==> src/rtl/hyperbus_pkg.sv <==
// Shared hyperbus types: config, transfer descriptor, CA word.
// Also holds the CA builder and address mask helpers.
package hyperbus_pkg;

  localparam int HyperCaWidth    = 48;
  localparam int HyperBurstWidth = 16;
  localparam int HyperAddrWidth  = 32;

  typedef struct packed {
    logic [4:0] address_mask_msb;
    logic       phys_in_use;
    logic [7:0] t_burst_max;
  } hyper_cfg_t;

  typedef struct packed {
    logic                       write;
    logic                       address_space;
    logic                       burst_type;
    logic [HyperBurstWidth-1:0] burst;
    logic [HyperAddrWidth-1:0]  address;
  } hyper_tf_t;

  typedef struct packed {
    logic        rw_n;
    logic        address_space;
    logic        burst_type;
    logic [28:0] addr_hi;
    logic [12:0] rsvd;
    logic [2:0]  addr_lo;
  } hyper_ca_t;

  typedef enum logic {
    Idle,
    Send
  } hyper_ca_state_t;

  function automatic hyper_ca_t hyper_build_ca(
    input hyper_tf_t   tf,
    input logic [31:0] word_addr
  );
    hyper_ca_t ca;
    ca.rw_n          = ~tf.write;
    ca.address_space = tf.address_space;
    ca.burst_type    = tf.burst_type;
    ca.addr_hi       = word_addr[31:3];
    ca.rsvd          = '0;
    ca.addr_lo       = word_addr[2:0];
    return ca;
  endfunction

  function automatic logic [31:0] hyper_addr_mask(
    input logic [4:0] msb
  );
    return 32'hFFFF_FFFF >> (5'd31 - msb);
  endfunction

endpackage

==> src/rtl/hyperbus_burst_splitter.sv <==
// Splits a linear burst into chunks of at most t_burst_max words.
// Registers the current chunk; load/next pulses advance it.
module hyperbus_burst_splitter
  import hyperbus_pkg::*;
(
  input  logic                       i_clk,
  input  logic                       i_rst,
  input  logic                       i_load,
  input  logic                       i_next,
  input  logic [HyperBurstWidth-1:0] i_burst,
  input  logic [31:0]                i_addr,
  input  logic                       i_linear,
  input  logic                       i_dual,
  input  hyper_cfg_t                 i_cfg,
  output logic [HyperBurstWidth-1:0] o_len,
  output logic                       o_last,
  output logic [31:0]                o_word_addr
);

  logic [HyperBurstWidth-1:0] r_rem;
  logic [HyperBurstWidth-1:0] r_max;
  logic [HyperBurstWidth-1:0] r_len;
  logic [31:0]                r_addr;
  logic [31:0]                r_mask;
  logic [31:0]                r_waddr;
  logic                       r_dual;
  logic                       r_split;
  logic                       r_last;

  logic [HyperBurstWidth-1:0] w_rem;
  logic [HyperBurstWidth-1:0] w_max;
  logic [HyperBurstWidth-1:0] w_len;
  logic [31:0]                w_mask;
  logic [31:0]                w_base;
  logic [31:0]                w_step;
  logic [31:0]                w_nxt;
  logic                       w_dual;
  logic                       w_split;

  // On load the first chunk is derived straight from the inputs
  always_comb begin
    w_mask = r_mask;
    w_dual = r_dual;
    w_split = r_split;
    w_max = r_max;
    w_rem = r_rem;
    w_base = r_addr;
    if (i_load) begin
      w_mask = hyper_addr_mask(i_cfg.address_mask_msb);
      w_dual = i_dual;
      w_split = i_linear && (i_cfg.t_burst_max != '0);
      w_max = HyperBurstWidth'(i_cfg.t_burst_max);
      w_rem = (i_burst == '0) ? HyperBurstWidth'(1) : i_burst;
      w_base = i_addr & w_mask;
    end
    w_len = (w_split && (w_rem > w_max)) ? w_max : w_rem;
    w_step = 32'(w_len) << (w_dual ? 2 : 1);
    w_nxt = (w_base + w_step) & w_mask;
  end

  always_ff @(posedge i_clk) begin
    if (i_rst) begin
      r_rem <= '0;
      r_max <= '0;
      r_len <= '0;
      r_addr <= '0;
      r_mask <= '0;
      r_waddr <= '0;
      r_dual <= 1'b0;
      r_split <= 1'b0;
      r_last <= 1'b0;
    end else if (i_load || i_next) begin
      r_mask <= w_mask;
      r_dual <= w_dual;
      r_split <= w_split;
      r_max <= w_max;
      r_len <= w_len;
      r_last <= (w_len == w_rem);
      r_rem <= w_rem - w_len;
      r_addr <= w_nxt;
      r_waddr <= w_dual ? (w_base >> 2) : (w_base >> 1);
    end
  end

  assign o_len = r_len;
  assign o_last = r_last;
  assign o_word_addr = r_waddr;

endmodule

==> src/rtl/hyperbus_ca_gen.sv <==
// HyperBus command-address generator: chunking FSM and CA beat mux.
// Beats go out MSB first, replicated across PHYs.
module hyperbus_ca_gen
  import hyperbus_pkg::*;
#(
  parameter  int NumPhys      = 1,
  parameter  int PhyDataWidth = 8,
  localparam int CaBeatWidth  = 2 * PhyDataWidth,
  localparam int NumCaBeats   =
    (HyperCaWidth + CaBeatWidth - 1) / CaBeatWidth
) (
  input  logic                           clk_i,
  input  logic                           rst_i,
  input  hyper_cfg_t                     cfg_i,
  input  hyper_tf_t                      tf_i,
  input  logic                           tf_valid_i,
  output logic                           tf_ready_o,
  output logic [NumPhys*CaBeatWidth-1:0] ca_o,
  output logic                           ca_valid_o,
  input  logic                           ca_ready_i,
  output logic                           ca_last_o,
  output logic [HyperBurstWidth-1:0]     chunk_burst_o,
  output logic                           chunk_write_o,
  output logic                           chunk_last_o
);

  localparam int PadWidth = NumCaBeats * CaBeatWidth;
  localparam int BeatIdxW = $clog2(NumCaBeats);

  hyper_ca_state_t     r_state;
  logic                r_tf_ready;
  logic                r_ca_valid;
  logic [BeatIdxW-1:0] r_beat;
  logic                r_write;
  logic                r_space;
  logic                r_btype;

  logic                w_load;
  logic                w_fire;
  logic                w_beat_last;
  logic                w_next;
  logic                w_dual;
  logic                w_chunk_last;
  logic [31:0]         w_waddr;
  hyper_tf_t           w_ca_tf;
  hyper_ca_t           w_ca;
  logic [PadWidth-1:0] w_pad;
  logic [NumCaBeats-1:0][CaBeatWidth-1:0] w_beats;
  logic [CaBeatWidth-1:0] w_beat;

  assign w_load = tf_valid_i && r_tf_ready;
  assign w_fire = r_ca_valid && ca_ready_i;
  assign w_beat_last = (r_beat == BeatIdxW'(NumCaBeats - 1));
  assign w_next = w_fire && w_beat_last && !w_chunk_last;
  assign w_dual = (NumPhys == 2) && cfg_i.phys_in_use;

  hyperbus_burst_splitter u_split (
    .i_clk       (clk_i),
    .i_rst       (rst_i),
    .i_load      (w_load),
    .i_next      (w_next),
    .i_burst     (tf_i.burst),
    .i_addr      (tf_i.address),
    .i_linear    (tf_i.burst_type),
    .i_dual      (w_dual),
    .i_cfg       (cfg_i),
    .o_len       (chunk_burst_o),
    .o_last      (w_chunk_last),
    .o_word_addr (w_waddr)
  );

  always_comb begin
    w_ca_tf = '0;
    w_ca_tf.write = r_write;
    w_ca_tf.address_space = r_space;
    w_ca_tf.burst_type = r_btype;
    w_ca = hyper_build_ca(w_ca_tf, w_waddr);
  end

  // Left-align the CA so a short final beat is padded in its LSBs
  assign w_pad = PadWidth'(w_ca) << (PadWidth - HyperCaWidth);
  assign w_beats = w_pad;
  assign w_beat = w_beats[BeatIdxW'(NumCaBeats - 1) - r_beat];
  assign ca_o = {NumPhys{w_beat}};

  always_ff @(posedge clk_i) begin
    if (rst_i) begin
      r_state <= Idle;
      r_tf_ready <= 1'b1;
      r_ca_valid <= 1'b0;
      r_beat <= '0;
      r_write <= 1'b0;
      r_space <= 1'b0;
      r_btype <= 1'b0;
    end else begin
      unique case (r_state)
        Idle: begin
          if (w_load) begin
            r_state <= Send;
            r_tf_ready <= 1'b0;
            r_ca_valid <= 1'b1;
            r_beat <= '0;
            r_write <= tf_i.write;
            r_space <= tf_i.address_space;
            r_btype <= tf_i.burst_type;
          end
        end
        Send: begin
          if (w_fire) begin
            if (w_beat_last) begin
              r_beat <= '0;
              if (w_chunk_last) begin
                r_state <= Idle;
                r_tf_ready <= 1'b1;
                r_ca_valid <= 1'b0;
              end
            end else begin
              r_beat <= r_beat + 1'b1;
            end
          end
        end
        default: r_state <= Idle;
      endcase
    end
  end

  assign tf_ready_o = r_tf_ready;
  assign ca_valid_o = r_ca_valid;
  assign ca_last_o = r_ca_valid && w_beat_last;
  assign chunk_write_o = r_write;
  assign chunk_last_o = w_chunk_last;

endmodule

==> config.mk <==
export PLATFORM = asap7
export DESIGN_NAME = hyperbus_ca_gen
export DESIGN_NICKNAME = d
export VERILOG_FILES = /design/src/rtl/hyperbus_pkg.sv /design/src/rtl/hyperbus_burst_splitter.sv /design/src/rtl/hyperbus_ca_gen.sv
export SDC_FILE = /design/constraint.sdc
export NUM_CORES = 1
export LEC_CHECK = 0
export ABC_AREA = 1
export BUFFER_PORTS_ARGS = -buffer_cell BUFx2_ASAP7_75t_R
export CORE_AREA = 1.5 1.5 27.7 14.9
export CORNER = BC
export DETAILED_ROUTE_END_ITERATION = 12
export DIE_AREA = 0 0 29.2 16.4
export GPL_TIMING_DRIVEN = 0
export PLACE_DENSITY = 0.88
export SKIP_CTS_REPAIR_TIMING = 1
export SLEW_MARGIN = 10
export SYNTH_ARGS = -nofsm -noshare
export SYNTH_HDL_FRONTEND = slang
export SYNTH_SLANG_ARGS = --single-unit
==> constraint.sdc <==
# times in ps, capacitances in fF
create_clock -name clk_i -period 660 [get_ports clk_i]
set_input_delay 132 -clock clk_i [delete_from_list [all_inputs] [get_ports clk_i]]
set_output_delay 132 -clock clk_i [all_outputs]
set_load 2 [all_outputs]
### Word-level counts from Yosys, hierarchy flattened

Index checks and enable logic that the tools add are counted.

* flip-flop bits (word level): 155
* latch bits: 0
* memory bits (writable): 0
* memory bits (read-only): 0
* output and inout port bits: 37
* memories: 0

* $add $sub $neg: 5
* multipliers: 0
* divide/modulo/power cells: 0
* $lt $le $gt $ge: 2
* equality and inequality tests: 6
* shifts and indexed selects: 2
* multiplexer cells: 31
* bitwise gates (word level): 4
* reduce and logical (&&, ||, !) cells: 14

Operators by type and width (number)
* 2-to-1 mux 16 bit: 5
* bitwise AND 32 bit: 2
* 2-to-1 mux 32 bit: 2
* adder 32 bit: 1
* binary-select mux 16 bit (select 2 bit): 1
* << shifter 16 x 32 -> 32 bit: 1
* >> shifter 32 x 5 -> 32 bit (first input constant): 1
* 2-to-1 mux 31 bit: 1
* equality test 16 bit: 1
* greater-than comparator 16 bit: 1
* logical NOT 16 bit: 1
* subtractor 16 bit: 1
* 2-to-1 mux 1 bit: 14
* 2-to-1 mux 2 bit: 4
* inequality test 2 x 1 -> 1 bit (second input constant): 4
* nonzero test 8 bit: 1
* logical AND 1 bit: 7
* one-hot mux 1 bit (2 select lines): 3
* subtractor 5 bit (first input constant): 1
* one-hot mux 2 bit (2 select lines): 1
* AND reduction 2 bit: 2
* AND reduction 4 bit: 1
* < comparator 2 x 3 -> 1 bit (second input constant): 1
* adder 2 x 1 -> 2 bit (second input constant): 1
* other kinds (5): 6

### Logic depth before layout (Yosys ltp)

Gate-level depths: netlist (run 1).

* word-level depth: 9
* depth in mapped cells: 32

### Cells and area by module

Synthesis (run 1) repeated with hierarchy kept, for this count alone.

* cell total of the unflattened synthesis: 1788
* area total of the unflattened synthesis: 196.247 um^2

Modules (own cells, without submodules)
* hyperbus_burst_splitter: instances 1, cells an instance 1703, area each 185.662 um^2
* hyperbus_ca_gen: instances 1, cells an instance 85, area each 10.585 um^2

### Worst setup path before layout (run 1)

No wires, ideal clock.

* kind: in2reg
* start point: input port tf_valid_i
* end point: register u_split.r_addr[17]
* arrival time: 589.2 ps
* required time: 646.1 ps
* setup slack: 57.0 ps
* stages on the path: 30
* buffers on the path: 5
* cell sequence: BUFx6f NAND2x2 BUFx6f BUFx12f NAND2x2 INVx2 NOR2x1 NOR2x1 NAND2x1 NOR2x1 NAND2x1 NOR2x1 AOI21x1 BUFx6f BUFx12f AOI21x1 INVx2 NAND2x1 AOI21x1 INVx1 FAx1 INVx1 NAND3x1 AOI21x1 NAND2x1 NAND2x1 AO21x1 XOR2x2 NAND2x1 AOI21x1

* word-level cells in the longest chain between the ends: 8

RTL lines
* from (decl): line hyperbus_ca_gen.sv:16 `input logic tf_valid_i,`
* logical AND 1 bit (*): line hyperbus_ca_gen.sv:51 `assign w_load = tf_valid_i && r_tf_ready;`
* 2-to-1 mux 16 bit: line hyperbus_burst_splitter.sv:48 `if (i_load) begin`
* greater-than comparator 16 bit: line hyperbus_burst_splitter.sv:56 `w_len = (w_split && (w_rem > w_max)) ? w_max : w_rem;`
* logical AND 1 bit: line hyperbus_burst_splitter.sv:56
* 2-to-1 mux 16 bit: line hyperbus_burst_splitter.sv:56
* << shifter 16 x 32 -> 32 bit: line hyperbus_burst_splitter.sv:57 `w_step = 32'(w_len) << (w_dual ? 2 : 1);`
* adder 32 bit: line hyperbus_burst_splitter.sv:58 `w_nxt = (w_base + w_step) & w_mask;`
* bitwise AND 32 bit: line hyperbus_burst_splitter.sv:58
* to (signal assigned): line hyperbus_burst_splitter.sv:80 `r_addr <= w_nxt;`
* to (decl): line hyperbus_burst_splitter.sv:23 `logic [31:0] r_addr;`

Mark *: on every way between the ends. The rest lies on a longest branch, timed or not.
A chain may end at the register's enable or synchronous reset.

### Worst setup path in the final report (run 1)

Ends and elaborated chain as after synthesis.

==> results of run 1 <==
## kinds of logic (layout without fill, tap and decap cells)
logic type | after synthesis | count (layout)
xor gates and xnor gates | 24 | 24
DFF | 152 | 152
AOI/OAI and AO/OA | 620 | 620
adders and majority gates | 4 | 4
buffers and inverters | 408 | 538
and+or+nand+nor | 544 | 544
## cell type report
| type | instances | area [um^2] |
|---|---|---|
| fill | 1718 | 132 |
| multi-input combinational | 1192 | 130 |
| sequential | 152 | 44.3 |
| inverter | 320 | 14.2 |
| buffer | 88 | 7.96 |
| timing repair buffer | 98 | 7.14 |
| clock buffer | 21 | 5.73 |
| tap | 123 | 3.59 |
| clock inverter | 11 | 1.50 |
## stage by stage
stage | total power (W) | utilization, %
floorplan | 0.000843 | -
global placement | 0.000924 | 59.8
detailed placement | 0.000931 | 59.8
CTS | 0.00136 | 61.9
global route | 0.00139 | 61.9
finish | 0.00137 | 61.9
## state kept, by name, summed over array words and instances, names as in the netlist, 2 cells and up
| register | count |
|---|---|
| u_split.o_word_addr | 31 |
| u_split.r_addr | 31 |
| u_split.r_mask | 31 |
| u_split.o_len | 16 |
| u_split.r_max | 16 |
| u_split.r_rem | 16 |
| r_beat | 2 |
## where the power goes
part | total [W] | internal, W | switching [W]
Combinational | 0.000548 | 0.000186 | 0.000362
Sequential | 0.000389 | 0.000379 | 0.0000101
Clock | 0.000437 | 0.000257 | 0.000179
## cells in the final DEF (no fill, tap or decap), types with 9 or more instances in the layout
cell,instances
INVx1,309
AOI21x1,194
NOR2x1,172
BUFx2,167
NAND2x1,152
DFFHQNx1,152
OAI21x1,145
AO21x1,115
AND2x2,81
OA21x2,51
AO22x1,49
AND3x1,32
NAND3x1,32
NAND2x2,25
OA211x2,23
BUFx16f,16
NOR2x2,15
XOR2x2,15
NOR3x1,12
AO32x1,12
INVx2,11
OAI22x1,10
NAND3x2,9
## routing by layer
layer  wire [um]  vias up
M7             0        -
M6            74        0
M5           121       57
M4          1800      212
M3          2250     1922
M2          1970     8667
M1             -     5944
## worst paths after layout
path | from | to | slack [ps] | cells past startpoint
worst max-delay path | tf_valid_i | u_split.r_addr[17]$_SDFFE_PP0P_ | 29 | 29
worst min-delay path | u_split.r_mask[30]$_SDFFE_PP0P_ | u_split.r_mask[30]$_SDFFE_PP0P_ | 44 | 2
worst max register to register | tf_ready_o$_SDFFE_PP1P_ | u_split.r_addr[17]$_SDFFE_PP0P_ | 66 | 29
worst min register to register | u_split.r_mask[30]$_SDFFE_PP0P_ | u_split.r_mask[30]$_SDFFE_PP0P_ | 44 | 2
## worst reg2reg max path: cells and delay by family, from the launching register on
family                   cells  stage delay [ps]
XOR/XNOR                     2               60
AO/OA/AOI/OAI                7              131
AND/OR/NAND/NOR             10              167
flip-flops                   1               34
adder cells (fa/ha/maj)      1               30
buffers and inverters        9              159
==> reports/qor.yml, run 1 <==
fin_cells: 2005
cts_sinks: 152
dpl.hpwl_um: 5150
vias: 16800
m3_usage_pct: 23.2
synth_comb_area_leader: "compound AO/OA/AOI/OAI gates"
drtIter0Drc: 426
synth_top_area_share_pct: 22.6
grt_overflow: 0
first_pass_iters: 4
ioPinCount: 106
htree_levels: 4
fin_skew_ps: 7.29
yosysWarnings: 1
portBuffers: 98
synth_ff_type: "DFFHQNx1"
viasPerCell: 8.38
whs_ps: 44.1
worstMarginPinSlew_ps: 82.3
syn_nets: 1822
finalWeightedCongestion: 0.713
drc_errors: 0
area_growth_pct: 9.16
slowest_stage: "XNOR2x1"
initial_utilization_pct: 56.7
clkTransAtPathRegs_ps: 12
m4_usage_pct: 15.3
yosys.cell_count.top_type: "INVx1"
synth_compound_area_share_pct: 35.7
crit_family: "simple AND/OR/NAND/NOR gates"
final-hold-violation-count: 0
cp_slowest_stage_delay_ps: 32
grt_max_degree: 17
critPathMaxFanout: 10
slew_violations: 0
fin_ws_ps: 28.5
synthAdderAreaFrac_pct: 0.305
synth_top_area_cell: "DFFHQNx1"
cp_num_buf_inv: 9
dieWidth_um: 29.2
p_per_area_nw_per_um2: 6410
gr-max-usage-layer: "M2"
arrival_ps: 678
vdd.ir_drop.worst_mv: 3.21
grtUsageTotal_pct: 15.4
grt_setup_unrepaired: "no"
dieArea_um2: 479
die_height_um: 16.4
synthSimpleGateAreaFrac_pct: 28.2
placedCellCount: 1973
max-cap-violations: 0
diodes: 0
grt_util_m2_pct: 35.1
drive_above_1_share_pct: 25.0
period_minus_slack_ps: 631
synth_cell_types: 42
ys_ff_latch: 152
synth.area.top_cells: "DFFHQNx1 23%, AOI21x1 12%, OAI21x1 8.6%"
crit_type: "input port to flop"
final.period_utilization_pct: 95.7
netlist_top_cells_count: "309 x INVx1, 194 x AOI21x1, 172 x NOR2x1"
yosysSeqAreaShare_pct: 22.6
avgSynthCellArea_um2: 0.112
wl_um: 6210
cts_max_path_buffers: 2
post_dp_cell_area_um2: 207
max_freq_ghz: 1.58
routedWlPerCell_um: 3.10
cts_tree: "done"
p_leak_nw: 132
rows: 49
setup_tns_ps: 0
cts_buffers: 17
dpl_worst_slack_ps: -4.88
coreArea_um2: 346
final-setup-viol-count: 0
synthXorXnorAreaFrac_pct: 1.97
cp.required_ps: 707
grt_pass1_vias: 14900
netlist_area_um2: 196
final_area_um2: 214
hold_path_class: "flop to flop"
root_buffer: "BUFx8"
async_reset_ff_share_pct: 0
crit_top_cell: "AOI21x1"
startpoint_type: "input port"
ant_nets: 0
worst_setup_path_end_kind: "flop"
outcome: "completed"
relSlewSlack_pct: 74.3
grt_pass1_wl_um: 8830
num-nets-final: 1939
syn_inst: 1752
clkLatencyLatePin_ps: 65
Power figures use the tool's default switching activity.
==> run 2, diff against run 1 <==
- CTS_BUF_LIST: default -> BUFx2_ASAP7_75t_R BUFx4_ASAP7_75t_R BUFx8_ASAP7_75t_R
- REMOVE_ABC_BUFFERS: default -> 1
==> reports/qor.yml, run 2 (synthesized netlist as in run 1, its figures left out) <==
cts_tree: "done"
final-hold-violation-count: 0  # unchanged
rows: 49  # unchanged
final-setup-viol-count: 6  # +6
clkTransAtPathRegs_ps: 15  # +2 ps
outcome: "complete, but fails checks"
grt_pass1_wl_um: 7490  # -15%
ant_nets: 0  # unchanged
grt_util_m2_pct: 30.3  # -4.8 points
cts_buffers: 17  # unchanged
fin_ws_ps: -8.01  # -36.6 ps
dpl.hpwl_um: 3920  # -24%
post_dp_cell_area_um2: 204  # -1.2%
crit_type: "input port to flop"
worstMarginPinSlew_ps: 165  # +82.6 ps
m3_usage_pct: 21.4  # -1.8 points
cp_num_buf_inv: 8  # -1
portBuffers: 103  # +5.1%
worst_setup_path_end_kind: "flop"
grtUsageTotal_pct: 12.4  # -3.0 points
most-common-layout-cells: "305 x INVx1, 194 x AOI21x1, 167 x NOR2x1"
clockPowerShare_pct: 23.3  # -8.5 points
grt_max_degree: 54  # +37
slowest_stage: "FAx1"
htree_levels: 4  # unchanged
drtIter0Drc: 355  # -17%
slew_violations: 0  # unchanged
ioPinCount: 106  # unchanged
cp.required_ps: 700  # -6 ps
dieArea_um2: 479  # unchanged
root_buffer: "BUFx8"
cts_sinks: 152  # unchanged
grt_pass1_vias: 13900  # -6.2%
finalPower_w: 0.00126  # -8.3%
drive_above_1_share_pct: 28.2  # +3.2 points
wl_um: 5460  # -12%
gr-max-usage-layer: "M2"
final_area_um2: 221  # +3.3%
p_per_area_nw_per_um2: 5690  # -11%
diodes: 0  # unchanged
arrival_ps: 708  # +30 ps
initial_utilization_pct: 56.7  # unchanged
switchingPower_w: 0.000521  # -5.6%
fill_cells: 1602  # -6.8%
finalWeightedCongestion: 0.607  # -15%
final.period_utilization_pct: 101  # +5.5 points
max-cap-violations: 0  # unchanged
routedWlPerCell_um: 2.66  # -14%
internal-power_w: 0.000739  # -10%
area_growth_pct: 12.8
critPathMaxFanout: 20  # +10
die_height_um: 16.4  # unchanged
viasPerCell: 8.07  # -3.8%
coreArea_um2: 346  # unchanged
p_seq_share_pct: 30.8  # +2.5 points
combPwrFrac_pct: 45.9  # +6.0 points
clkLatencyLatePin_ps: 54  # -11 ps
violations: "negative setup slack"
startpoint_type: "input port"
grt_overflow: 0  # unchanged
drc_errors: 0  # unchanged
cts_max_path_buffers: 2  # unchanged
p_leak_nw: 141  # +6.7%
fin_skew_ps: 5.82  # -1.48 ps
period_minus_slack_ps: 668  # +36.6 ps
hold_path_class: "flop to flop"
m4_usage_pct: 6.25  # -9.1 points
vdd.ir_drop.worst_mv: 2.29  # -29%
swShare_pct: 41.3  # +1.2 points
crit_family: "simple AND/OR/NAND/NOR gates"
crit_top_cell: "AOI21x1"
layout_commonest_cell: "INVx1"
first_pass_iters: 4  # unchanged
vias: 16600  # -1.4%
cp_slowest_stage_delay_ps: 33  # about the same
dieWidth_um: 29.2  # unchanged
max_freq_ghz: 1.50  # -5.5%
num-nets-final: 1988  # +2.5%
utilization_pct: 64.0  # +2.0 points
relSlewSlack_pct: 48.5  # -26 points
run 2: worst min-delay path, delay by kind of cell, from the launching register on:
family	cells	cell delay, ps
flip-flops	1	35
AO/OA/AOI/OAI	1	15
AND/OR/NAND/NOR	1	6
run 2: power groups by stage:
stage / Clock, W / Sequential, W / Combinational, W
final: 0.000293 / 0.000388 / 0.000579
after global routing: 0.000303 / 0.000388 / 0.000594
after CTS: 0.000292 / 0.000387 / 0.000518
after detailed placement: 0 / 0.000399 / 0.000516
after global placement: 0 / 0.000398 / 0.000506
after floorplan: 0 / 0.000397 / 0.000431
run 2: worst paths after layout:
| path | end | slack [ps] | startpoint | cells after the start |
|---|---|---|---|---|
| setup / recovery | u_split.r_addr[17]$_SDFFE_PP0P_ | -8 | tf_valid_i | 30 |
| hold / removal | u_split.r_mask[18]$_SDFFE_PP0P_ | 45 | u_split.r_mask[18]$_SDFFE_PP0P_ | 2 |
| setup reg to reg | u_split.r_addr[17]$_SDFFE_PP0P_ | 5 | tf_ready_o$_SDFFE_PP1P_ | 30 |
| hold reg to reg | u_split.r_mask[18]$_SDFFE_PP0P_ | 45 | u_split.r_mask[18]$_SDFFE_PP0P_ | 2 |
run 2: cell type report:
cell class,count,area (um^2),area share (%)
clock buffer,19,3.22,1.46
clock inverter,12,1.76,0.797
inverter,320,14.5,6.54
multi-input combinational,1194,131,59.4
sequential,152,44.3,20.0
tap,123,3.59,1.62
timing repair buffer,231,22.4,10.1
timing repair inverter,2,0.175,0.0791
run 2: metal layers:
layer | up-vias | routed length, um | share of wire (%)
M7 | - | 0 | 0
M6 | 0 | 32 | 0.59
M5 | 29 | 145 | 2.7
M4 | 172 | 1150 | 21
M3 | 1645 | 2330 | 43
M2 | 8672 | 1800 | 33
M1 | 6041 | - | -
run 2: through the flow:
step,cells,setup WS (ps),setup TNS (ps),hold WS [ps]
after detailed placement,1907,-305,-11540,44.2
after CTS,1938,-256,-8125,44.7
final,2053,-8.01,-26.0,44.8
after global placement,1890,-616,-49438,43.3
after global routing,2053,-13.5,-72.5,46.0
after floorplan,1664,-364,-23657,42.0
==> run 3, diff against run 2 <==
- ABC_CLOCK_PERIOD_IN_PS: default -> 660
- CORE_AREA: 1.5 1.5 27.7 14.9 -> 0.8 0.8 27 14.2
- DIE_AREA: 0 0 29.2 16.4 -> 0 0 27.8 15
- GPL_ROUTABILITY_DRIVEN: default -> 0
==> reports/qor.yml, run 3 (synthesized netlist as in run 1, its figures left out) <==
critPathMaxFanout: 19  # -5.0%
crit_type: "input port to flop"
cts_tree: "done"
worst_setup_path_end_kind: "flop"
vdd.ir_drop.worst_mv: 2.31  # +0.88%
first_pass_iters: 4  # unchanged
whs_ps: 45.1  # +0.330 ps
dieArea_um2: 417  # -13%
grt_max_degree: 56  # +3.7%
min_to: "u_split.r_mask[30]$_SDFFE_PP0P_"
cts_sinks: 152  # unchanged
hp-start: "u_split.r_mask[30]$_SDFFE_PP0P_"
worstSetupPathDepth: 32  # +6.7%
layout_commonest_cell: "INVx1"
timing.rr.end: "u_split.r_addr[17]$_SDFFE_PP0P_"
final-setup-viol-count: 2  # -4
fin_skew_ps: 6.07  # +0.254 ps
area_growth_pct: 12.7  # about the same
relSlewSlack_pct: 45.1  # -3.4 points
max_freq_ghz: 1.51  # +1.1%
hold_path_class: "flop to flop"
post_dp_cell_area_um2: 205  # +0.16%
grtUsageTotal_pct: 14.1  # +1.7 points
ioPinCount: 106  # unchanged
final-hold-violation-count: 0  # unchanged
max-cap-violations: 0  # unchanged
final.period_utilization_pct: 100  # -1.1 points
p_leak_nw: 141  # about the same
clkLatencyLatePin_ps: 54  # about the same
root_buffer: "BUFx8"
htree_levels: 4  # unchanged
utilization_pct: 63.8  # -0.15 points
startpoint_type: "input port"
slew_violations: 0  # unchanged
routedWlPerCell_um: 2.64  # -0.60%
num-nets-final: 1980  # -0.40%
slowest_stage: "XOR2x2"
min_path_cells: 2  # unchanged
fill_cells: 1590  # -0.75%
wl_um: 5410  # -0.93%
cts_max_path_buffers: 2  # unchanged
period_minus_slack_ps: 661  # -6.98 ps
grt_overflow: 0  # unchanged
cp_slowest_stage_delay_ps: 28  # -4 ps
viasPerCell: 8.12  # +0.72%
cp.required_ps: 704  # +3 ps
coreArea_um2: 346  # +0.21%
crit_top_cell: "AOI21x1"
clkTransAtPathRegs_ps: 14  # about the same
vias: 16600  # +0.38%
p_per_area_nw_per_um2: 5690  # about the same
cp_num_buf_inv: 11  # +3
r2r_slack_ps: 22  # +17 ps
drive_above_1_share_pct: 28.2  # +0.051 points
most-common-layout-cells: "303 x INVx1, 194 x AOI21x1, 164 x NOR2x1"
diodes: 0  # unchanged
violations: "negative setup slack"
grt_pass1_vias: 13900  # -0.24%
dieWidth_um: 27.8  # -4.8%
dpl.hpwl_um: 3870  # -1.2%
r2r-start: "tf_ready_o$_SDFFE_PP1P_"
multi_input_area_um2: 131  # about the same
rows: 49  # unchanged
ant_nets: 0  # unchanged
initial_utilization_pct: 56.6  # -0.12 points
portBuffers: 103  # unchanged
die_height_um: 15  # -8.5%
r2r_cells: 31  # +3.3%
outcome: "complete, but fails checks"
cts_buffers: 17  # unchanged
grt_pass1_wl_um: 7360  # -1.7%
seqCellArea_um2: 44.3  # unchanged
crit_family: "simple AND/OR/NAND/NOR gates"
drtIter0Drc: 356  # +0.28%
arrival_ps: 705  # -4 ps
fin_ws_ps: -1.03  # +6.98 ps
final_area_um2: 221  # about the same
drc_errors: 0  # unchanged
worstMarginPinSlew_ps: 176  # +10.7 ps
run 3: cell types whose count changed in the layout (fill, tap and decap cells not counted), moves of 2 or more:
cell and change:
CKINVDCx5p33 -2, NOR2x2 +3, INVx1 -2, INVx4 -3
INVx6 +2, INVx2 +2, INVx3 +3, BUFx3 -11
NOR2x1 -3
run 3: worst reg2reg max path, delay by kind of cell (launching register included):
family,cells,stage delay (ps)
fa+ha+maj,1,28
simple gates,13,234
buf+inv,9,163
compound gates,7,139
flops,1,39
xor+xnor,1,29
run 3: how the worst max path moves through the flow:
stage	startpoint	endpoint	slack, ps
after CTS	tf_valid_i	u_split.r_addr[17]$_SDFFE_PP0P_	-198
after detailed placement	tf_valid_i	u_split.r_addr[17]$_SDFFE_PP0P_	-247
after global placement	tf_valid_i	u_split.r_addr[17]$_SDFFE_PP0P_	-614
after global routing	tf_valid_i	u_split.r_addr[17]$_SDFFE_PP0P_	-12
after floorplan	tf_valid_i	u_split.r_addr[17]$_SDFFE_PP0P_	-364
final	tf_valid_i	u_split.r_addr[17]$_SDFFE_PP0P_	-1
run 3: layout make-up:
cell class                 instances  share of cell area [%]
clock inverter                    13                   0.725
timing repair inverter             2                   0.105
clock buffer                      19                    1.46
sequential                       152                    20.0
tap                              123                    1.62
inverter                         320                    6.59
multi-input combinational       1193                    59.4
timing repair buffer             224                    10.0
run 3: per-layer routing:
layer  track usage [%]  part of all wire (%)  wire [um]  vias to the layer above
M6                   0                  0.26         14                        0
M3                24.1                    43       2310                     1724
M5                2.11                   1.8         98                       19
M1                   -                     -          -                     6026
M2                35.4                    34       1810                     8688
M7                   0                     0          0                        -
M4                7.45                    22       1170                      165
run 3: where the power goes:
part | total [W] | switching, W | internal [W] | leakage (nW)
sequential | 0.000388 | 0.0000101 | 0.000378 | 24.8
clock | 0.000293 | 0.000155 | 0.000138 | 3.67
combinational | 0.000579 | 0.000357 | 0.000222 | 112
run 3: per-stage QoR:
stage | total power, W | worst slack, ps | TNS [ps] | instances
global route | 0.00129 | -11.7 | -40.1 | 2046
global placement | 0.000904 | -614 | -49111 | 1890
CTS | 0.00120 | -198 | -5294 | 1940
detailed placement | 0.000915 | -247 | -7981 | 1908
finish | 0.00126 | -1.03 | -1.49 | 2046
floorplan | 0.000828 | -364 | -23657 | 1664
